This run uses the ASAP7 PDK with modified .lib files. The gates' delay, capacitance and power values were changed, so the results differ from those of the original ASAP7. The other PDK files (.lef, .gds, wire RC) are unchanged.

`src/rtl/ctrl_pkg.sv`:
```
// Shared encodings and IR field geometry for the multicycle control unit.
package ctrl_pkg;

  localparam int unsigned OPCODE_W     = 3;
  localparam int unsigned ADDR_W       = 16;
  localparam int unsigned LDST_FIELD_W = 9;
  localparam int unsigned FAULT_CODE_W = 2;
  localparam int unsigned SR2_LSB      = 1;
  localparam int unsigned IMM_BIT      = 0;

  typedef enum logic [OPCODE_W-1:0] {
    OP_JUMP = 3'b000,
    OP_OR   = 3'b001,
    OP_AND  = 3'b010,
    OP_ADD  = 3'b011,
    OP_LD   = 3'b100,
    OP_ST   = 3'b101,
    OP_PUSH = 3'b110,
    OP_POP  = 3'b111
  } opcode_t;

  typedef enum logic [2:0] {
    ST_FETCH,
    ST_DECODE,
    ST_EXEC,
    ST_JUMP,
    ST_MEM,
    ST_WB,
    ST_FAULT
  } state_t;

  localparam logic [FAULT_CODE_W-1:0] FAULT_NONE      = 2'b00;
  localparam logic [FAULT_CODE_W-1:0] FAULT_OVERFLOW  = 2'b01;
  localparam logic [FAULT_CODE_W-1:0] FAULT_UNDERFLOW = 2'b10;

  // IR layout, MSB down: opcode, dr, sr1, sr2_imm, imm bit.
  function automatic int unsigned instrWidth(input int unsigned regAddrW);
    return OPCODE_W + 3 * regAddrW + 1;
  endfunction

  function automatic int unsigned opcodeLsb(input int unsigned regAddrW);
    return 3 * regAddrW + 1;
  endfunction

  function automatic int unsigned drLsb(input int unsigned regAddrW);
    return 2 * regAddrW + 1;
  endfunction

  function automatic int unsigned sr1Lsb(input int unsigned regAddrW);
    return regAddrW + 1;
  endfunction

endpackage

```
`src/rtl/stack_ptr_tracker.sv`:
```
// Stack depth counter with full/empty flags; saturates rather than wrapping.
module stack_ptr_tracker #(
  parameter  int unsigned STACK_DEPTH = 256,
  localparam int unsigned SP_W        = $clog2(STACK_DEPTH + 1)
) (
  input  logic            clk,
  input  logic            rst_n,
  input  logic            inc,
  input  logic            dec,
  output logic [SP_W-1:0] sp,
  output logic            full,
  output logic            empty
);

  assign full  = (sp == SP_W'(STACK_DEPTH));
  assign empty = (sp == '0);

  always_ff @(posedge clk or negedge rst_n) begin
    if (!rst_n) begin
      sp <= '0;
    end else if (inc && !full) begin
      sp <= sp + SP_W'(1);
    end else if (dec && !empty) begin
      sp <= sp - SP_W'(1);
    end
  end

endmodule

```
`src/rtl/multicycle_control_fsm.sv`:
```
// Handshaked multicycle control unit: fetch/decode/execute sequencing,
// datapath strobes, internal stack pointer and sticky stack fault.
module multicycle_control_fsm
  import ctrl_pkg::*;
#(
  parameter  int unsigned REG_ADDR_W  = 4,
  parameter  int unsigned STACK_DEPTH = 256,
  parameter  logic [15:0] STACK_BASE  = 16'h0100,
  localparam int unsigned INSTR_W     = instrWidth(REG_ADDR_W),
  localparam int unsigned SP_W        = $clog2(STACK_DEPTH + 1)
) (
  input  logic                    clk,
  input  logic                    rst_n,
  input  logic [INSTR_W-1:0]      imem_rdata,
  output logic                    imem_req,
  input  logic                    imem_ready,
  output logic                    dmem_req,
  input  logic                    dmem_ready,
  output logic [1:0]              alu_select,
  output logic [REG_ADDR_W-1:0]   dr,
  output logic [REG_ADDR_W-1:0]   sr1,
  output logic [REG_ADDR_W-1:0]   sr2_imm,
  output logic                    imm_select,
  output logic [ADDR_W-1:0]       jump_addr,
  output logic [ADDR_W-1:0]       ld_st_addr,
  output logic                    pc_select,
  output logic                    reg_write,
  output logic                    mem_write,
  output logic                    mem_read,
  output logic                    reg_write_select,
  output logic                    store,
  output logic                    ir_write,
  output logic                    pc_write,
  output logic                    sp_write,
  output logic [SP_W-1:0]         sp,
  output logic                    fault,
  output logic [FAULT_CODE_W-1:0] fault_code
);

  localparam int unsigned OP_LSB  = opcodeLsb(REG_ADDR_W);
  localparam int unsigned DR_LSB  = drLsb(REG_ADDR_W);
  localparam int unsigned SR1_LSB = sr1Lsb(REG_ADDR_W);

  state_t                  state;
  state_t                  stateNext;
  logic [INSTR_W-1:0]      ir;
  logic                    live;
  logic                    faultSet;
  logic [FAULT_CODE_W-1:0] faultCodeSet;
  logic                    spInc;
  logic                    spDec;
  logic                    spFull;
  logic                    spEmpty;
  opcode_t                 opcode;
  logic                    isLd;
  logic                    isSt;
  logic                    isPush;
  logic                    isPop;

  assign opcode     = opcode_t'(ir[OP_LSB +: OPCODE_W]);
  assign alu_select = ir[OP_LSB +: 2];
  assign dr         = ir[DR_LSB +: REG_ADDR_W];
  assign sr1        = ir[SR1_LSB +: REG_ADDR_W];
  assign sr2_imm    = ir[SR2_LSB +: REG_ADDR_W];
  assign imm_select = ir[IMM_BIT];
  assign jump_addr  = ADDR_W'(ir[INSTR_W-4:0]);

  assign isLd   = (opcode == OP_LD);
  assign isSt   = (opcode == OP_ST);
  assign isPush = (opcode == OP_PUSH);
  assign isPop  = (opcode == OP_POP);

  // Push writes the next free slot; pop reads the current top of stack.
  always_comb begin
    ld_st_addr = ADDR_W'(ir[LDST_FIELD_W-1:0]);
    if (isPush) begin
      ld_st_addr = STACK_BASE + ADDR_W'(sp);
    end else if (isPop) begin
      ld_st_addr = STACK_BASE + ADDR_W'(sp) - ADDR_W'(1);
    end
  end

  stack_ptr_tracker #(
    .STACK_DEPTH(STACK_DEPTH)
  ) u_sp (
    .clk  (clk),
    .rst_n(rst_n),
    .inc  (spInc),
    .dec  (spDec),
    .sp   (sp),
    .full (spFull),
    .empty(spEmpty)
  );

  // live holds FETCH quiet until the first clock after reset release.
  always_ff @(posedge clk or negedge rst_n) begin
    if (!rst_n) begin
      state      <= ST_FETCH;
      ir         <= '0;
      live       <= 1'b0;
      fault      <= 1'b0;
      fault_code <= FAULT_NONE;
    end else begin
      state <= stateNext;
      live  <= 1'b1;
      if (ir_write) begin
        ir <= imem_rdata;
      end
      if (faultSet) begin
        fault      <= 1'b1;
        fault_code <= faultCodeSet;
      end
    end
  end

  always_comb begin
    stateNext        = state;
    imem_req         = 1'b0;
    dmem_req         = 1'b0;
    pc_select        = 1'b0;
    reg_write        = 1'b0;
    mem_write        = 1'b0;
    mem_read         = 1'b0;
    reg_write_select = 1'b0;
    store            = 1'b0;
    ir_write         = 1'b0;
    pc_write         = 1'b0;
    sp_write         = 1'b0;
    spInc            = 1'b0;
    spDec            = 1'b0;
    faultSet         = 1'b0;
    faultCodeSet     = FAULT_NONE;

    case (state)
      ST_FETCH: begin
        if (live) begin
          imem_req = 1'b1;
          if (imem_ready) begin
            ir_write  = 1'b1;
            stateNext = ST_DECODE;
          end
        end
      end
      // Stack bounds are checked here so a faulting access never reaches memory.
      ST_DECODE: begin
        case (opcode)
          OP_JUMP:               stateNext = ST_JUMP;
          OP_OR, OP_AND, OP_ADD: stateNext = ST_EXEC;
          OP_PUSH: begin
            if (spFull) begin
              stateNext    = ST_FAULT;
              faultSet     = 1'b1;
              faultCodeSet = FAULT_OVERFLOW;
            end else begin
              stateNext = ST_MEM;
            end
          end
          OP_POP: begin
            if (spEmpty) begin
              stateNext    = ST_FAULT;
              faultSet     = 1'b1;
              faultCodeSet = FAULT_UNDERFLOW;
            end else begin
              stateNext = ST_MEM;
            end
          end
          default: stateNext = ST_MEM;
        endcase
      end
      ST_EXEC: begin
        reg_write = 1'b1;
        pc_write  = 1'b1;
        stateNext = ST_FETCH;
      end
      ST_JUMP: begin
        pc_select = 1'b1;
        pc_write  = 1'b1;
        stateNext = ST_FETCH;
      end
      ST_MEM: begin
        dmem_req  = 1'b1;
        mem_read  = isLd | isPop;
        mem_write = isSt | isPush;
        store     = isSt;
        if (dmem_ready) begin
          sp_write = isPush | isPop;
          spInc    = isPush;
          spDec    = isPop;
          if (isLd || isPop) begin
            stateNext = ST_WB;
          end else begin
            pc_write  = 1'b1;
            stateNext = ST_FETCH;
          end
        end
      end
      ST_WB: begin
        reg_write        = 1'b1;
        reg_write_select = 1'b1;
        pc_write         = 1'b1;
        stateNext        = ST_FETCH;
      end
      ST_FAULT: stateNext = ST_FAULT;
      default:  stateNext = ST_FETCH;
    endcase
  end

endmodule
```
`config.mk`:
```
export PLATFORM = asap7
export DESIGN_NAME = multicycle_control_fsm
export DESIGN_NICKNAME = d
export VERILOG_FILES = /design/src/rtl/ctrl_pkg.sv /design/src/rtl/stack_ptr_tracker.sv /design/src/rtl/multicycle_control_fsm.sv
export SDC_FILE = /design/constraint.sdc
export NUM_CORES = 1
export LEC_CHECK = 0
export ABC_CLOCK_PERIOD_IN_PS = 380
export BC_NLDM_LIB_FILES = /design/modified/asap7sc7p5t_AO_RVT_FF_nldm_211120.lib /design/modified/asap7sc7p5t_INVBUF_RVT_FF_nldm_220122.lib /design/modified/asap7sc7p5t_OA_RVT_FF_nldm_211120.lib /design/modified/asap7sc7p5t_SIMPLE_RVT_FF_nldm_211120.lib /design/modified/asap7sc7p5t_SEQ_RVT_FF_nldm_220123.lib
export BUFFER_PORTS_ARGS = -buffer_cell BUFx3_ASAP7_75t_R
export CORE_MARGIN = 1.5
export CORE_UTILIZATION = 45
export CORNER = BC
export CTS_CLUSTER_SIZE = 28
export DETAILED_ROUTE_END_ITERATION = 10
export PLACE_DENSITY = 0.82
export SETUP_SLACK_MARGIN = 15.0
export SLEW_MARGIN = 15
export SYNTH_ARGS = -nofsm -noshare
export SYNTH_HDL_FRONTEND = slang
export SYNTH_HIERARCHICAL = 1
export SYNTH_MINIMUM_KEEP_SIZE = 0
export SYNTH_SLANG_ARGS = --single-unit
```
`constraint.sdc`:
```
# times in ps, capacitances in fF
create_clock -name clk -period 380 [get_ports clk]
set_input_delay 76 -clock clk [delete_from_list [all_inputs] [get_ports clk]]
set_output_delay 76 -clock clk [all_outputs]
set_load 0.5 [all_outputs]
```
`asap7_excerpts/config.mk`:
```
# Some lines of asap7/config.mk
# A value set with ?= is a default, which the design's own settings replace.
export DONT_USE_CELLS          = *x1p*_ASAP7* *xp*_ASAP7*
export DONT_USE_CELLS          += SDF* ICG*
export PLACE_DENSITY ?= 0.60
export MIN_ROUTING_LAYER       ?= M2
export MIN_CLK_ROUTING_LAYER   ?= M4
export MAX_ROUTING_LAYER       ?= M7
```
`asap7_excerpts/tech.lef`:
```
# Some lines of asap7/lef/asap7_tech_1x_201209.lef
LAYER M2
  TYPE ROUTING ;
  DIRECTION HORIZONTAL ;
  WIDTH 0.018 ;
  PITCH 0.045 0.036 ;
END M2
LAYER M3
  TYPE ROUTING ;
  DIRECTION VERTICAL ;
  PITCH 0.036 ;
  WIDTH 0.018 ;
END M3
LAYER M4
  TYPE ROUTING ;
  DIRECTION HORIZONTAL ;
  PITCH 0.048 ;
  WIDTH 0.024 ;
END M4
LAYER M5
  TYPE ROUTING ;
  DIRECTION VERTICAL ;
  PITCH 0.048 ;
  WIDTH 0.024 ;
END M5
LAYER M6
  TYPE ROUTING ;
  DIRECTION HORIZONTAL ;
  PITCH 0.064 ;
  WIDTH 0.032 ;
END M6
LAYER M7
  TYPE ROUTING ;
  DIRECTION VERTICAL ;
  PITCH 0.064 ;
  WIDTH 0.032 ;
  TYPE ROUTING ;
  DIRECTION VERTICAL ;
END M7
# Some lines of asap7/lef/asap7sc7p5t_28_R_1x_220121a.lef
SITE asap7sc7p5t
  CLASS CORE ;
  SIZE 0.054 BY 0.270 ;
END asap7sc7p5t
```
`asap7_excerpts/setRC.tcl`:
```
# Some lines of asap7/setRC.tcl
# Resistance in kohm and capacitance in fF, per um of wire. Final timing uses extracted values instead.
set_layer_rc -layer M2 -resistance 4.62311E-02 -capacitance 1.84542E-01
set_layer_rc -layer M3 -resistance 3.63251E-02 -capacitance 1.53955E-01
set_layer_rc -layer M4 -resistance 2.03083E-02 -capacitance 1.89434E-01
set_layer_rc -layer M5 -resistance 1.93005E-02 -capacitance 1.71593E-01
set_layer_rc -layer M6 -resistance 1.18619E-02 -capacitance 1.76146E-01
set_layer_rc -layer M7 -resistance 1.25311E-02 -capacitance 1.47030E-01
set_wire_rc -signal -resistance 3.23151E-02 -capacitance 1.73323E-01
set_wire_rc -clock -resistance 5.13971E-02 -capacitance 1.44549E-01
```
`asap7_excerpts/modified/cells.lib`:
```
/* modified .lib (not the original values) */
/* An excerpt, not the whole library; the values are the modified ones that the flow read. It holds,
   for a selection of cell families, the type with the most instances after synthesis of run 1. It
   also covers part of the worst setup path after layout of run 1. Delay tables are given for some
   arcs of that path, cut to the rows and columns near its slews and loads. The other tables are
   samples, cut to their first index points. Units and nominal conditions, the same in each file,
   are given once. Everything else is left out. */
/* /design/modified/asap7sc7p5t_AO_RVT_FF_nldm_211120.lib (modified) */
library (asap7sc7p5t_AO_RVT_FF_nldm_211120) {
  delay_model : table_lookup;
  capacitive_load_unit (1,ff);
  leakage_power_unit : "1pW";
  time_unit : "1ps";
  voltage_unit : "1V";
  nom_voltage : 0.77;
  lu_table_template (delay_template_7x7_x1) {
    variable_1 : input_net_transition;
    variable_2 : total_output_net_capacitance;
  }
  cell (AO21x1_ASAP7_75t_R) {
    area : 0.08748;
    leakage_power () {
      value : 54.13;
    }
    pin (Y) {
      direction : output;
      function : "(A1 * A2) + (B)";
      timing () {
        related_pin : "A2";
        timing_sense : positive_unate;
        timing_type : combinational;
        cell_rise (delay_template_7x7_x1) {
          index_1 ("5, 10");
          index_2 ("0.72, 1.44, 2.88");
          values ( \
            "11.8949, 14.0745, 17.9787", \
            "13.2221, 15.3987, 19.3068" \
          );
        }
      }
    }
    pin (A1) {
      direction : input;
      capacitance : 0.601408;
      rise_capacitance : 0.601408;
      fall_capacitance : 0.593249;
    }
    pin (A2) {
      direction : input;
      capacitance : 0.615148;
      rise_capacitance : 0.615148;
      fall_capacitance : 0.614981;
    }
    pin (B) {
      direction : input;
      capacitance : 0.615429;
      rise_capacitance : 0.608013;
      fall_capacitance : 0.615429;
    }
  }
}
/* /design/modified/asap7sc7p5t_INVBUF_RVT_FF_nldm_220122.lib (modified) */
library (asap7sc7p5t_INVBUF_RVT_FF_nldm_211120) {
  lu_table_template (delay_template_7x7_x1) {
    variable_1 : input_net_transition;
    variable_2 : total_output_net_capacitance;
  }
  power_lut_template (power_template_7x7_x1) {
    variable_1 : input_transition_time;
    variable_2 : total_output_net_capacitance;
  }
  cell (BUFx2_ASAP7_75t_R) {
    area : 0.0729;
    leakage_power () {
      value : 55.6663;
    }
    pin (Y) {
      direction : output;
      function : "A";
      internal_power () {
        related_pin : "A";
        rise_power (power_template_7x7_x1) {
          index_1 ("5, 10");
          index_2 ("1.44, 2.88, 5.76");
          values ( \
            "0.196017, 0.204962, 0.214457", \
            "0.19015, 0.197939, 0.206977" \
          );
        }
      }
    }
    pin (A) {
      direction : input;
      capacitance : 0.461634;
      rise_capacitance : 0.461634;
      fall_capacitance : 0.461365;
    }
  }
  cell (BUFx3_ASAP7_75t_R) {
    area : 0.08748;
    pin (Y) {
      direction : output;
      function : "A";
      timing () {
        related_pin : "A";
        timing_sense : positive_unate;
        timing_type : combinational;
        cell_rise (delay_template_7x7_x1) {
          index_1 ("5, 10, 20");
          index_2 ("1.44, 2.88, 5.76");
          values ( \
            "10.9032, 12.4745, 15.1984", \
            "12.3401, 13.8909, 16.6045", \
            "14.876, 16.4453, 19.1707" \
          );
        }
      }
    }
    pin (A) {
      direction : input;
      capacitance : 0.55481;
      rise_capacitance : 0.554693;
      fall_capacitance : 0.55481;
    }
  }
  cell (INVx1_ASAP7_75t_R) {
    area : 0.04374;
    leakage_power () {
      value : 21.5267;
    }
    pin (Y) {
      direction : output;
      function : "!A";
      timing () {
        related_pin : "A";
        timing_sense : negative_unate;
        timing_type : combinational;
        cell_fall (delay_template_7x7_x1) {
          index_1 ("20, 40");
          index_2 ("2.88, 5.76");
          values ( \
            "15.5076, 22.9491", \
            "20.1898, 29.4299" \
          );
        }
      }
    }
    pin (A) {
      direction : input;
      capacitance : 0.765762;
      rise_capacitance : 0.765719;
      fall_capacitance : 0.765762;
    }
  }
}
/* /design/modified/asap7sc7p5t_OA_RVT_FF_nldm_211120.lib (modified) */
library (asap7sc7p5t_OA_RVT_FF_nldm_211120) {
  lu_table_template (delay_template_7x7_x1) {
    variable_1 : input_net_transition;
    variable_2 : total_output_net_capacitance;
  }
  cell (OA21x2_ASAP7_75t_R) {
    area : 0.10206;
    leakage_power () {
      value : 97.0823;
    }
    pin (Y) {
      direction : output;
      function : "(A1 * B) + (A2 * B)";
      timing () {
        related_pin : "A1";
        timing_sense : positive_unate;
        timing_type : combinational;
        cell_rise (delay_template_7x7_x1) {
          index_1 ("5, 10");
          index_2 ("1.44, 2.88");
          values ( \
            "11.8351, 13.75", \
            "12.941, 14.8563" \
          );
        }
      }
    }
    pin (A1) {
      direction : input;
      capacitance : 0.451401;
      rise_capacitance : 0.445388;
      fall_capacitance : 0.451401;
    }
    pin (A2) {
      direction : input;
      capacitance : 0.473398;
      rise_capacitance : 0.473398;
      fall_capacitance : 0.473347;
    }
    pin (B) {
      direction : input;
      capacitance : 0.464514;
      rise_capacitance : 0.464514;
      fall_capacitance : 0.459354;
    }
  }
}
/* /design/modified/asap7sc7p5t_SIMPLE_RVT_FF_nldm_211120.lib (modified) */
library (asap7sc7p5t_SIMPLE_RVT_FF_nldm_250407) {
  lu_table_template (delay_template_7x7) {
    variable_1 : input_net_transition;
    variable_2 : total_output_net_capacitance;
  }
  power_lut_template (power_template_7x7) {
    variable_1 : input_transition_time;
    variable_2 : total_output_net_capacitance;
  }
  cell (AND3x1_ASAP7_75t_R) {
    area : 0.08748;
    cell_leakage_power : 66.4168;
    leakage_power () {
      value : 66.4168;
    }
    pin (Y) {
      direction : output;
      function : "(A * B * C)";
      timing () {
        related_pin : "A";
        timing_sense : positive_unate;
        timing_type : combinational;
        cell_rise (delay_template_7x7) {
          index_1 ("5, 10, 20");
          index_2 ("0.72, 1.44, 2.88");
          values ( \
            "11.2241, 13.0483, 16.1632", \
            "12.1189, 13.9329, 17.043", \
            "13.8926, 15.7162, 18.8361" \
          );
        }
      }
    }
    pin (A) {
      direction : input;
      capacitance : 0.712121;
      rise_capacitance : 0.71114;
      fall_capacitance : 0.712121;
    }
    pin (B) {
      direction : input;
      capacitance : 0.667567;
      rise_capacitance : 0.667567;
      fall_capacitance : 0.655391;
    }
    pin (C) {
      direction : input;
      capacitance : 0.703505;
      rise_capacitance : 0.703505;
      fall_capacitance : 0.690491;
    }
  }
  cell (NAND2x1_ASAP7_75t_R) {
    area : 0.08748;
    cell_leakage_power : 84.7064;
    leakage_power () {
      value : 84.7064;
    }
    pin (Y) {
      direction : output;
      function : "(!A) + (!B)";
      timing () {
        related_pin : "A";
        timing_sense : negative_unate;
        timing_type : combinational;
        cell_rise (delay_template_7x7) {
          index_1 ("5, 10");
          index_2 ("0.72, 1.44");
          values ( \
            "8.68553, 10.9281", \
            "10.5213, 12.7772" \
          );
        }
      }
    }
    pin (A) {
      direction : input;
      capacitance : 1.12214;
      rise_capacitance : 1.12214;
      fall_capacitance : 1.08712;
    }
    pin (B) {
      direction : input;
      capacitance : 1.12377;
      rise_capacitance : 1.1221;
      fall_capacitance : 1.12377;
    }
  }
  cell (NOR2x1_ASAP7_75t_R) {
    area : 0.08748;
    cell_leakage_power : 42.2031;
    leakage_power () {
      value : 42.2031;
    }
    pin (Y) {
      direction : output;
      function : "(!A * !B)";
      timing () {
        related_pin : "A";
        timing_sense : negative_unate;
        timing_type : combinational;
        cell_rise (delay_template_7x7) {
          index_1 ("5, 10");
          index_2 ("0.72, 1.44, 2.88");
          values ( \
            "7.20765, 9.21438, 13.1393", \
            "8.5023, 10.5731, 14.5176" \
          );
        }
      }
    }
    pin (A) {
      direction : input;
      capacitance : 0.795291;
      rise_capacitance : 0.768508;
      fall_capacitance : 0.795291;
    }
    pin (B) {
      direction : input;
      capacitance : 0.806059;
      rise_capacitance : 0.806059;
      fall_capacitance : 0.804628;
    }
  }
  cell (OR5x1_ASAP7_75t_R) {
    area : 0.11664;
    cell_leakage_power : 41.1412;
    leakage_power () {
      value : 41.1412;
    }
    pin (Y) {
      direction : output;
      function : "(A) + (B) + (C) + (D) + (E)";
      timing () {
        related_pin : "B";
        timing_sense : positive_unate;
        timing_type : combinational;
        cell_fall (delay_template_7x7) {
          index_1 ("10, 20, 40");
          index_2 ("2.88, 5.76");
          values ( \
            "29.8888, 36.7678", \
            "31.5563, 38.4499", \
            "34.9083, 41.8225" \
          );
        }
      }
    }
    pin (A) {
      direction : input;
      capacitance : 0.624074;
      rise_capacitance : 0.624074;
      fall_capacitance : 0.62198;
    }
    pin (B) {
      direction : input;
      capacitance : 0.574726;
      rise_capacitance : 0.562192;
      fall_capacitance : 0.574726;
    }
    pin (C) {
      direction : input;
      capacitance : 0.572521;
      rise_capacitance : 0.55938;
      fall_capacitance : 0.572521;
    }
    pin (D) {
      direction : input;
      capacitance : 0.572968;
      rise_capacitance : 0.558806;
      fall_capacitance : 0.572968;
    }
    pin (E) {
      direction : input;
      capacitance : 0.617814;
      rise_capacitance : 0.602749;
      fall_capacitance : 0.617814;
    }
  }
  cell (TIEHIx1_ASAP7_75t_R) {
    area : 0.04374;
    cell_leakage_power : 1.08971;
    leakage_power () {
      value : 1.08971;
    }
    pin (H) {
      direction : output;
      function : "1";
    }
  }
  cell (XNOR2x2_ASAP7_75t_R) {
    area : 0.16038;
    cell_leakage_power : 135.841;
    leakage_power () {
      value : 135.841;
    }
    pin (Y) {
      direction : output;
      function : "(A * B) + (!A * !B)";
      internal_power () {
        related_pin : "B";
        rise_power (power_template_7x7) {
          index_1 ("5, 10");
          index_2 ("1.44, 2.88, 5.76");
          values ( \
            "1.44782, 1.47067, 1.49006", \
            "1.43399, 1.45547, 1.47605" \
          );
        }
      }
    }
    pin (A) {
      direction : input;
      capacitance : 0.800858;
      rise_capacitance : 0.796114;
      fall_capacitance : 0.800858;
    }
    pin (B) {
      direction : input;
      capacitance : 0.750612;
      rise_capacitance : 0.750612;
      fall_capacitance : 0.679481;
    }
  }
  cell (XOR2x2_ASAP7_75t_R) {
    area : 0.16038;
    pin (Y) {
      direction : output;
      function : "(A * !B) + (!A * B)";
      timing () {
        related_pin : "B";
        timing_sense : non_unate;
        timing_type : combinational;
        cell_rise (delay_template_7x7) {
          index_1 ("10, 20, 40");
          index_2 ("1.44, 2.88, 5.76");
          values ( \
            "24.8843, 27.4574, 31.8372", \
            "27.7853, 30.3562, 34.7382", \
            "32.1255, 34.6849, 39.0612" \
          );
        }
      }
    }
    pin (A) {
      direction : input;
      capacitance : 0.736911;
      rise_capacitance : 0.679852;
      fall_capacitance : 0.736911;
    }
    pin (B) {
      direction : input;
      capacitance : 0.800488;
      rise_capacitance : 0.800488;
      fall_capacitance : 0.795648;
    }
  }
}
/* /design/modified/asap7sc7p5t_SEQ_RVT_FF_nldm_220123.lib (modified) */
library (asap7sc7p5t_SEQ_RVT_FF_nldm_220123) {
  lu_table_template (delay_template_7x7) {
    variable_1 : input_net_transition;
    variable_2 : total_output_net_capacitance;
  }
  power_lut_template (passive_power_template_7x1) {
    variable_1 : input_transition_time;
  }
  cell (DFFASRHQNx1_ASAP7_75t_R) {
    area : 0.37908;
    leakage_power () {
      value : 154.444;
    }
    pin (QN) {
      direction : output;
      function : "IQN";
      timing () {
        related_pin : "CLK";
        timing_sense : non_unate;
        timing_type : rising_edge;
        cell_rise (delay_template_7x7) {
          index_1 ("10, 20, 40, 80");
          index_2 ("5.76, 11.52");
          values ( \
            "44.8573, 57.7273", \
            "46.9717, 59.8368", \
            "50.0352, 62.8951", \
            "54.0449, 66.9118" \
          );
        }
      }
    }
    pin (CLK) {
      direction : input;
      capacitance : 0.49812;
      rise_capacitance : 0.49812;
      fall_capacitance : 0.497928;
      internal_power () {
        when : "(!D * !RESETN * !SETN * !QN)";
        rise_power (passive_power_template_7x1) {
          index_1 ("5, 10, 20");
          values ( \
            "0.2676, 0.263728, 0.259978" \
          );
        }
      }
    }
    pin (D) {
      direction : input;
      capacitance : 0.617195;
      rise_capacitance : 0.617195;
      fall_capacitance : 0.614306;
    }
    pin (RESETN) {
      direction : input;
      capacitance : 0.79488;
      rise_capacitance : 0.79488;
      fall_capacitance : 0.7923;
    }
    pin (SETN) {
      direction : input;
      capacitance : 1.15282;
      rise_capacitance : 1.15049;
      fall_capacitance : 1.15282;
    }
    ff (IQN,IQNN) {
      clear : "!SETN";
      clocked_on : "CLK";
      next_state : "!D";
      preset : "!RESETN";
    }
  }
}
```
The following results are with the modified .lib, not the original.
* Yosys cells after proc, flatten, opt, wreduce, memory -nomap -nowiden
Index checks and enable logic that the tools add are counted.
** Word-level totals
- Register bits after elaboration :: 32
- Bits in read-only memories :: 0
- Memory bits (writable) :: 0
- Latch bits :: 0
- Output and inout port bits :: 70
- Memories :: 0
- Input port bits :: 20
- Word-level logic and storage cells :: 84
** Cells by class
- Eq/ne operators :: 17
- Muxes and demuxes :: 41
- Div/mod/pow operators :: 0
- Bitwise operators :: 3
- Shift operators :: 0
- $add $sub $neg :: 4
- Order comparisons :: 0
- Multiply operators :: 0
- Reductions and logical operators :: 13
** Operator list (number)
- $mux W16 :: 2
- $mux W1 :: 24
- $pmux W3 S4 :: 2
- $eq A3 B3 Y1 const B :: 7
- $mux W9 :: 2
- $eq A3 B2 Y1 const B :: 4
- $mux W3 :: 4
- $sub A10 B1 Y11 const B :: 1
- $add A9 B9 Y10 const A :: 1
- $add A9 B1 Y9 const B :: 1
- $eq A9 B9 Y1 const B :: 1
- $logic_not A9 Y1 :: 1
- $sub A9 B1 Y9 const B :: 1
- $mux W2 :: 4
- $eq A3 B1 Y1 const B :: 2
- $logic_not A3 Y1 :: 2
- $ne A2 B2 Y1 const B :: 3
- $reduce_or A3 Y1 :: 2
- $pmux W1 S2 :: 2
- $pmux W2 S2 :: 1
- $or A1 B1 Y1 :: 3
- $reduce_and A3 Y1 :: 1
- $logic_and A1 B1 Y1 :: 2
- $logic_not A1 Y1 :: 2
- 3 further kinds :: 3

* Longest topological paths before layout
Gate-level depths: netlist of run 1.
- Depth after elaboration :: 6
- Gate-level depth with buffers :: 12
- Gate-level depth less buffers :: 10

* Hierarchy
The synthesis of run 1 kept the hierarchy.
** By module, submodules not included
- multicycle_control_fsm :: cells each 204, seq. area each 8.719 um^2, area each 24.174 um^2, instances 1
- stack_ptr_tracker :: cells each 103, seq. area each 3.412 um^2, area each 13.909 um^2, instances 1

* Worst setup path before layout of run 1
No wires, ideal clock.
- Path type :: reg2out
- From :: register u_sp.sp[1]
- To :: output ld_st_addr[8]
- Path buffers :: 1
- Arrival :: 158.2 ps
- Setup slack :: 145.8 ps
- Cell stages (with the launch flop) :: 7
- Required time :: 304.0 ps
- Cell sequence :: DFFASRHQNx1 -> BUFx4f -> INVx1 -> OR5x1 -> OR5x1 -> XOR2x2 -> AO21x1
** Between the ends
- Cells in the longest elaborated chain, start to end :: 4
** RTL lines
- start, declared :: line stack_ptr_tracker.sv:10 : output logic [SP_W-1:0] sp,
- start signal, assigned :: line stack_ptr_tracker.sv:22 : sp <= sp + SP_W'(1);
- start signal, assigned :: line stack_ptr_tracker.sv:24 : sp <= sp - SP_W'(1);
- $add A9 B9 Y10 (*) :: line multicycle_control_fsm.sv:77, multicycle_control_fsm.sv:79
- $sub A10 B1 Y11 :: line multicycle_control_fsm.sv:79 : ld_st_addr = STACK_BASE + ADDR_W'(sp) - ADDR_W'(1);
- $mux W16 :: line multicycle_control_fsm.sv:78 : end else if (isPop) begin
- $mux W16 (*) :: line multicycle_control_fsm.sv:76 : if (isPush) begin
- end, declared :: line multicycle_control_fsm.sv:25 : output logic [ADDR_W-1:0] ld_st_addr,
Every way passes the cells marked *; elsewhere a longest branch is shown, timed or not.

* Worst setup path in the final report of run 1
- From :: register u_sp.sp[0]
- To :: output ld_st_addr[8]
The elaborated chain is that of the path after synthesis.

* Cells and area after synthesis of run 1, for the excerpt's cell types
** Instances and area
- BUFx2 :: number 42, total area 3.062 um^2
- INVx1 :: number 37, total area 1.618 um^2
- DFFASRHQNx1 :: number 32, total area 12.131 um^2
- AO21x1 :: number 26, total area 2.274 um^2
- NAND2x1 :: number 20, total area 1.750 um^2
- NOR2x1 :: number 20, total area 1.750 um^2
- XNOR2x2 :: number 15, total area 2.406 um^2
- AND3x1 :: number 15, total area 1.312 um^2
- OA21x2 :: number 11, total area 1.123 um^2
- BUFx3 :: number 7, total area 0.612 um^2
- OR5x1 :: number 3, total area 0.350 um^2
- XOR2x2 :: number 2, total area 0.321 um^2
- TIEHIx1 :: number 2, total area 0.087 um^2
- other types (30) :: number 75, total area 9.287 um^2
- total :: number 307, total area 38.083 um^2

* Worst setup path after layout of run 1, arc by arc
Loads are pin plus wire capacitance. Wire resistance can move a delay away from a plain table lookup.
** Start of the path
- Path type :: reg2out
- Launch clock arrival :: 34.0 ps
** Arc by arc
- DFFASRHQNx1 :: pins CLK -> QN, edges rise -> rise, input wire delay 0.0 ps, input slew 22.9 ps, fanout 8, load capacitance 6.01 fF, arc delay 47.8 ps
- INVx1 :: pins A -> Y, edges rise -> fall, input wire delay 0.5 ps, input slew 36.1 ps, fanout 6, load capacitance 4.60 fF, arc delay 24.3 ps
- OR5x1 :: pins B -> Y, edges fall -> fall, input wire delay 0.1 ps, input slew 34.0 ps, fanout 6, load capacitance 5.02 fF, arc delay 38.7 ps
- OR5x1 :: pins E -> Y, edges fall -> fall, input wire delay 0.7 ps, input slew 28.8 ps, fanout 2, load capacitance 1.66 fF, arc delay 31.4 ps
- XOR2x2 :: pins B -> Y, edges fall -> rise, input wire delay 0.1 ps, input slew 13.8 ps, fanout 1, load capacitance 0.89 fF, arc delay 25.0 ps
- AO21x1 :: pins A2 -> Y, edges rise -> rise, input wire delay 0.1 ps, input slew 7.6 ps, fanout 1, load capacitance 0.66 fF, arc delay 12.4 ps
- BUFx3 :: pins A -> Y, edges rise -> rise, input wire delay 0.0 ps, input slew 7.8 ps, fanout 1, load capacitance 0.71 fF, arc delay 10.9 ps
** End of the path
- Arrival :: 226.1 ps
- Required time :: 304.0 ps
- Setup slack :: 77.9 ps

The following results are with the modified .lib, not the original.
==> impl_metrics.ini, run 1 <==
[final_layout]
area_delta_synth_final_pct = 17.8
drive_gt1_share_pct = 39.0
fillCellCount = 433
fin_cells = 443
ff_latch_area_um2 = 12.1
layout.nets = 396
multi_input_area_um2 = 19.2
diodes = 0

[setup_path]
worstSetupPathType = reg2out
required_ps = 304
rr_worst_depth = 10
path_cells = INVx1 -> OR5x1 -> OR5x1 -> XOR2x2 -> AO21x1 -> BUFx3
slowest_delay_ps = 48
crit_arrival_ps = 226
reg2reg_slack_ps = 110
reg2reg_from = state[0]$_DFFE_PN0P_
crit_end = ld_st_addr[8]
path_max_fanout = 8
setup.worst_path.start = u_sp/sp[0]$_DFFE_PN0P_
cpMostUsedCell = OR5x1
slowest_stage = DFFASRHQNx1
end_kind = output port
r2r_end = u_sp/sp[8]$_DFFE_PN0P_
start_kind = flop

[global_route]
grt_max_degree = 33
grt-ovfl-total = 0
grt.total_usage_pct = 6.55
grt_pass1_wl_mm = 1.29
grt_pass1_vias = 2584

[logic_synthesis]
synth_top_area_cell = DFFASRHQNx1
netlist_area_um2 = 38.1
yosysWarnings = 33
syn_inst = 307
yosys-top-cells-area = DFFASRHQNx1 (32%), BUFx2 (8.0%), XNOR2x2 (6.3%)
ys_seq_area_share_pct = 31.9
async_flop_share_pct = 100
synth.most_common_cell = BUFx2
synth_cell_types = 43
synth_top_area_share_pct = 31.9
synthFlopType = DFFASRHQNx1
ys_ff_latch = 32
synthTopCellsByCount = BUFx2 (42), INVx1 (37), DFFASRHQNx1 (32)
syn_area_per_cell_um2 = 0.124

[detailed_routing]
first_pass_iters = 4
drt_wl_total_um = 806
drc = 0
avgViaCountPerCell = 6.33
ant_nets = 0
vias = 2804
wl_per_cell_um = 1.82
first_iter_violations = 63

[flow_run]
maxCapViolations = 0

[sta]
min_period_ps = 302
finClkSkew_ps = 3.19
fin_crit_sh_pct = 79.5
slew_headroom_pct = 78.3
fin_setup_tns_ps = 0
hold_viol = 0
setup_ws_ps = 77.9
slew_viol_final = 0
finalSetupViolations = 0
achievable-frequency_ghz = 3.31
tightest_slew_ps = 69.3
rsz0062_at_grt = no

[clock_network]
postCtsSetupBuffers = 0
cts_tree = built
cts-hold-fix-buffers = 0
clk_path_buf_depth = 2
ctsResizeCount = 0
clock_latency_ps = 34
ctsHtreeMaxLevel = 2
cts_buffers = 5
clkTransAtPathRegs_ps = 23
cts_sinks = 32
cts-root-buf = BUFx2

[placement]
port_buffers = 80
place_worst_setup_slack_ps = 117
place_inst = 435
place_congestion = 0.571
hpwl_um = 641

[power_and_ir_drop]
powerDensity_nw_per_um2 = 15600
peakVddDrop_uv = 3140
p_leak_nw = 20.8

[floorplanning]
die-area_um2 = 149
start_util_pct = 46.6
io_pins = 90
core_um2 = 81.8
die_h_um = 12.2
num_rows = 33
dieWidth_um = 12.2

[hold_path]
hold_depth = 1
hold_start = fault_code[1]$_DFFE_PN0P_
hold_path_class = reg2reg

[outcome]
outcome = complete, no violations
-- worst min path at each step --
stage / endpoint
after floorplan: fault_code[1]$_DFFE_PN0P_
after CTS: fault_code[1]$_DFFE_PN0P_
after detailed placement: fault_code[1]$_DFFE_PN0P_
after global routing: fault_code[1]$_DFFE_PN0P_
after global placement: fault_code[1]$_DFFE_PN0P_
final: fault_code[1]$_DFFE_PN0P_
-- routing by layer --
metal  vias to the layer above  routed length [um]  track usage, %
M7                           -                   0               0
M4                          55                 100            3.62
M1                        1061                   -               -
M2                        1479                 290            14.3
M3                         209                 372            12.1
M5                           0                  43            2.16
M6                           0                   0               0
-- critical path: cells and delay by family, from the launching register on --
kind / cells / cell delay (ps)
XOR/XNOR: 1 / 25
AND/OR/NAND/NOR: 2 / 70
AO/OA/AOI/OAI: 1 / 12
flip-flops: 1 / 48
buffers and inverters: 2 / 35
-- logic make-up (layout without fill, tap and decap cells) --
family / Yosys count / after routing / share of synthesized area (%)
other: 3 / 42 / 0.345
AND/OR/NAND/NOR: 88 / 88 / 22.1
AO/OA/AOI/OAI: 70 / 70 / 20.8
XOR/XNOR: 18 / 18 / 7.62
flip-flops: 32 / 32 / 31.9
buffers and inverters: 96 / 127 / 17.3
-- through the flow --
stage	utilization [%]	power (mW)	cell area, um2	hold slack (ps)
3_5_place_dp	53.6	0.611	43.9	30.5
5_1_grt	54.8	0.734	44.8	31.9
4_1_cts	54.8	0.708	44.8	30.7
2_1_floorplan	-	0.510	39.8	28.5
3_3_place_gp	53.6	0.607	43.9	30.0
6_report	54.8	0.701	44.8	30.7
-- power breakdown --
group          switching [mW]  internal [mW]  total, mW
logic                   0.166          0.236      0.402
registers              0.0638          0.140      0.203
clock network          0.0445         0.0517     0.0962
-- layout by cell type (no fill, tap or decap), types with 2 or more instances in the layout --
master       netlist  routed
AND2x4             2       2
BUFx6f             7       2
DFFASRHQNx1       32      32
AND3x1            15      15
OR2x2              2       2
OA211x2            2       2
AOI21x1            7       7
AND2x2            13      13
TIELOx1            1       9
OR5x1              3       3
OAI21x1            6       6
AO32x1             4       4
AO221x1            4       4
INVx1             37      37
OR4x2              2       2
AOI211x1           3       3
XOR2x2             2       2
OR4x1              2       2
OA21x2            11      11
BUFx2             42       5
NAND2x1           20      20
XNOR2x2           15      15
BUFx3              7      81
AO21x1            26      26
TIEHIx1            2      33
NOR2x1            20      20
AND4x1             3       3
-- sequential cells by signal, indices dropped and copies added (netlist names) --
register	flops
fault	1
fault_code	2
ir	16
live	1
state	3
u_sp/sp	9
-- layout make-up --
class | instances | area share [%]
multi-input cells | 176 | 42.8
clock buffers | 8 | 2.18
repair buffers | 81 | 15.8
inverters | 38 | 3.74
flip-flops and latches | 32 | 27.0
tie cells | 42 | 4.10
well taps | 66 | 4.29
(Power assumes the default switching activity.)
==> run 2, diff against run 1 <==
ABC_CLOCK_PERIOD_IN_PS = 280   (was 380)
clock period = 280 ps   (was 380 ps; I/O delays follow)
The following results are with the modified .lib, not the original.
==> impl_metrics.ini, run 2 (same netlist as run 1, synthesis figures left out) <==
[sta]
tightest_slew_ps = 77.1
fin_setup_tns_ps = 0
slew_headroom_pct = 75.9
slew_viol_final = 0
setup_ws_ps = 23.9
finalSetupViolations = 0
min_period_ps = 256
finClkSkew_ps = 3.83
achievable-frequency_ghz = 3.91
rsz0062_at_grt = no
fin_crit_sh_pct = 91.5
hold_viol = 0

[final_layout]
regMostFlops = ir
largest_registers = ir (16), u_sp/sp (9), state (3)
drive_gt1_share_pct = 40.4
layout.nets = 405
area_delta_synth_final_pct = 19.5
final_common_cell = BUFx3
fin_cells = 452
mostFrequentLayoutCells = BUFx3 (90), INVx1 (37), TIEHIx1 (33), DFFASRHQNx1 (32), AO21x1 (26)
largest_register_ffs = 16
diodes = 0

[clock_network]
cts-hold-fix-buffers = 0
clock_latency_ps = 36
cts_buffers = 5
clk_path_buf_depth = 2
clkTransAtPathRegs_ps = 25
cts_sinks = 32
cts_tree = built
ctsHtreeMaxLevel = 2
ctsResizeCount = 0
cts-root-buf = BUFx2

[flow_run]
maxCapViolations = 0

[floorplanning]
start_util_pct = 46.6
io_pins = 90
dieWidth_um = 12.2
core_um2 = 81.8
die-area_um2 = 149
die_h_um = 12.2
num_rows = 33

[power_and_ir_drop]
p_leak_nw = 21.2
peakVddDrop_uv = 4530
powerDensity_nw_per_um2 = 21200

[detailed_routing]
ant_nets = 0
drt_wl_total_um = 812
vias = 2845
avgViaCountPerCell = 6.29
first_iter_violations = 68
drc = 0
first_pass_iters = 4
wl_per_cell_um = 1.80

[global_route]
grt_pass1_wl_mm = 1.31
grt_pass1_vias = 2725
grt_max_degree = 33
grt-ovfl-total = 0
grt.total_usage_pct = 6.65

[setup_path]
slowest_delay_ps = 36
setup.worst_path.start = u_sp/sp[0]$_DFFE_PN0P_
end_kind = output port
path_cells = INVx1 -> OR5x1 -> OR5x1 -> XOR2x2 -> AO21x1 -> BUFx3
start_kind = flop
reg2reg_slack_ps = 31
worst-path-buf-inv = 2
slowest_stage = DFFASRHQNx1
crit_arrival_ps = 200
path_max_fanout = 6
cpMostUsedCell = OR5x1
crit_family = simple AND/OR/NAND/NOR gates
worstSetupPathType = reg2out
reg2reg_from = state[1]$_DFFE_PN0P_
required_ps = 224

[hold_path]
hold_path_class = in2async

[outcome]
outcome = complete, no violations

[placement]
hpwl_um = 658
place_inst = 439
place_worst_setup_slack_ps = 37.0
port_buffers = 80
place_congestion = 0.611
[run 2: cell count changes in the layout (fill, tap and decap cells not counted)]
cell	delta
INVx3	+1
BUFx3	+9
BUFx6f	-2
INVx5	+1
[run 2: metrics by stage]
stage	area, um2	hold WS [ps]	utilization, %	total power [mW]
floorplan	39.8	28.5	-	0.692
global placement	44.2	29.8	54.1	0.837
detailed placement	44.2	30.5	54.1	0.843
CTS	45.4	29.8	55.5	0.974
global route	45.5	28.0	55.7	1.01
finish	45.5	28.6	55.7	0.966
[run 2: final timing paths]
kind | endpoint | depth (start not counted)
min in group clk | ir[11]$_DFFE_PN0P_ | 2
min reg2reg | fault_code[1]$_DFFE_PN0P_ | 1
min | u_sp/sp[7]$_DFFE_PN0P_ | 1
max in group asynchronous | state[2]$_DFFE_PN0P_ | 1
max | ld_st_addr[8] | 6
max reg2reg | u_sp/sp[8]$_DFFE_PN0P_ | 10
[run 2: where the power goes]
group,switching [mW],internal [mW]
registers,0.0578,0.189
logic,0.258,0.336
clock network,0.0702,0.0541
[run 2: layer usage]
layer	vias to the layer above	global-route usage, %	wire length (um)
M1	1079	-	-
M2	1512	12.9	279
M3	205	13.6	391
M4	49	3.59	94
M5	0	2.30	46
M6	0	0	0
M7	-	0	0
[run 2: layout make-up]
type | instances | area (um2)
tap | 66 | 1.92
tie | 42 | 1.84
sequential | 32 | 12.1
inverter | 38 | 1.68
clock inverter | 2 | 0.175
fill | 457 | 36.3
clock buffer | 6 | 0.685
multi-input combinational | 176 | 19.2
timing repair buffer | 90 | 7.87
[run 2: what timing repair did]
action | in CTS | in global routing
cloned | 0 | 0
endpoints found under the setup margin | 3 | 1
pin swaps | 0 | 1
setup buffers | 4 | 1
==> run 3, diff against run 2 <==
--- a/config.mk
+++ b/config.mk
@@ -13,5 +13,6 @@
 export CORNER = BC
+export CTS_CLUSTER_DIAMETER = 15
 export CTS_CLUSTER_SIZE = 28
 export DETAILED_ROUTE_END_ITERATION = 10
-export PLACE_DENSITY = 0.82
+export PLACE_DENSITY = 0.76
 export SETUP_SLACK_MARGIN = 15.0
==> constraint.sdc (replaced) <==
# times in ps, capacitances in fF
create_clock -name clk -period 280 [get_ports clk]
set_input_delay 28 -clock clk [delete_from_list [all_inputs] [get_ports clk]]
set_output_delay 28 -clock clk [all_outputs]
set_load 0.5 [all_outputs]
The following results are with the modified .lib, not the original.
==> impl_metrics.ini, run 3 (same netlist as run 1, synthesis figures left out) <==
[outcome]
outcome = complete, no violations

[global_route]
grt.total_usage_pct = 6.54
grt_pass1_wl_mm = 1.28
grt_pass1_vias = 2559
grt_max_degree = 33
grt-ovfl-total = 0

[sta]
tightest_slew_ps = 74.8
fin_setup_tns_ps = 0
achievable-frequency_ghz = 3.96
rsz0062_at_grt = no
slew_headroom_pct = 76.6
hold_ws_ps = 1.25
slew_viol_final = 0
fin_crit_sh_pct = 90.2
hold_viol = 0
min_period_ps = 252
finClkSkew_ps = 4.04
finalSetupViolations = 0

[setup_path]
path_max_fanout = 6
rr_worst_depth = 10
r2r_end = u_sp/sp[8]$_DFFE_PN0P_
start_kind = flop
crit_arrival_ps = 224
worstSetupPathType = reg2out
reg2reg_slack_ps = 28
required_ps = 252
end_kind = output port
reg2reg_from = state[1]$_DFFE_PN0P_

[floorplanning]
io_pins = 90
dieWidth_um = 12.2
die-area_um2 = 149
die_h_um = 12.2
num_rows = 33
start_util_pct = 46.6
core_um2 = 81.8

[final_layout]
area_delta_synth_final_pct = 18.7
regMostFlops = ir
final_core_util_pct = 55.3
largest_registers = ir (16), u_sp/sp (9), state (3)
final_common_cell = BUFx3
diodes = 0
drive_gt1_share_pct = 40.4
mostFrequentLayoutCells = BUFx3 (86), INVx1 (37), TIEHIx1 (33), DFFASRHQNx1 (32), AO21x1 (26)
largest_register_ffs = 16
layout.nets = 405

[detailed_routing]
first_iter_violations = 74
wl_per_cell_um = 1.81
ant_nets = 0
avgViaCountPerCell = 6.25
drc = 0
first_pass_iters = 4
vias = 2827
drt_wl_total_um = 816

[power_and_ir_drop]
p_leak_nw = 20.9
finalPower_mw = 0.933
peakVddDrop_uv = 4550
powerDensity_nw_per_um2 = 20600

[clock_network]
cts_tree = built
clkTransAtPathRegs_ps = 24
clk_path_buf_depth = 2
ctsHtreeMaxLevel = 2
ctsResizeCount = 0
cts_buffers = 5
clock_latency_ps = 36
cts_sinks = 32
cts-root-buf = BUFx2

[placement]
place_congestion = 0.614
hpwl_um = 645
port_buffers = 80

[flow_run]
maxCapViolations = 0

[hold_path]
hold_path_class = in2async
## run 3: cell count changes in the layout (fill, tap and decap cells not counted), sizes merged
cell  change
INV       +1
BUF       -1
## run 3: cell type report
type	count	area (um2)
Fill cell	464	36.6
Tap cell	66	1.92
Clock inverter	3	0.233
Clock buffer	5	0.365
Sequential cell	32	12.1
Tie cell	42	1.84
Timing Repair Buffer	90	7.81
Inverter	38	1.68
Multi-Input combinational cell	176	19.2
## run 3: worst max-delay path by stage
stage                                 from                      to  cells past startpoint
global route        u_sp/sp[1]$_DFFE_PN0P_           ld_st_addr[8]                      6
detailed placement    state[2]$_DFFE_PN0P_  u_sp/sp[8]$_DFFE_PN0P_                      9
global placement      state[2]$_DFFE_PN0P_  u_sp/sp[8]$_DFFE_PN0P_                      9
CTS                 u_sp/sp[0]$_DFFE_PN0P_           ld_st_addr[8]                      6
finish              u_sp/sp[1]$_DFFE_PN0P_           ld_st_addr[8]                      6
floorplan             state[0]$_DFFE_PN0P_  u_sp/sp[8]$_DFFE_PN0P_                     12
## run 3: repair_timing
action,CTS,global route
hold buffers,0,4
hold endpoints to repair,0,4
setup endpoints to repair,0,1
setup buffers,0,2
## run 3: through the flow
step / instance area [um2] / cells / setup WS (ps)
floorplan: 39.8 / 346 / 46.7
global placement: 44.1 / 438 / 44.1
detailed placement: 44.1 / 438 / 39.1
CTS: 44.7 / 446 / 20.8
global route: 45.2 / 452 / 17.2
finish: 45.2 / 452 / 27.5
## run 3: metal layers
layer / global-route usage (%) / part of all wire, % / vias to the layer above / wire (um)
M1: - / - / 1079 / -
M2: 14.0 / 36 / 1473 / 292
M3: 12.6 / 47 / 219 / 385
M4: 3.09 / 11 / 56 / 92
M5: 2.35 / 5.5 / 0 / 45
M6: 0 / 0 / 0 / 0
M7: 0 / 0 / - / 0
## run 3: power by group
group | total [mW] | switching [mW] | internal, mW
combinational | 0.576 | 0.241 | 0.335
sequential | 0.259 | 0.0701 | 0.189
clock | 0.0972 | 0.0696 | 0.0276
total | 0.933 | 0.381 | 0.552
## run 3: critical path, stage by stage (launching register included)
cell and delay [ps]:
DFFASRHQNx1 47, INVx1 23, OR5x1 39, OR5x1 31
XOR2x2 25, AO21x1 12, BUFx3 11
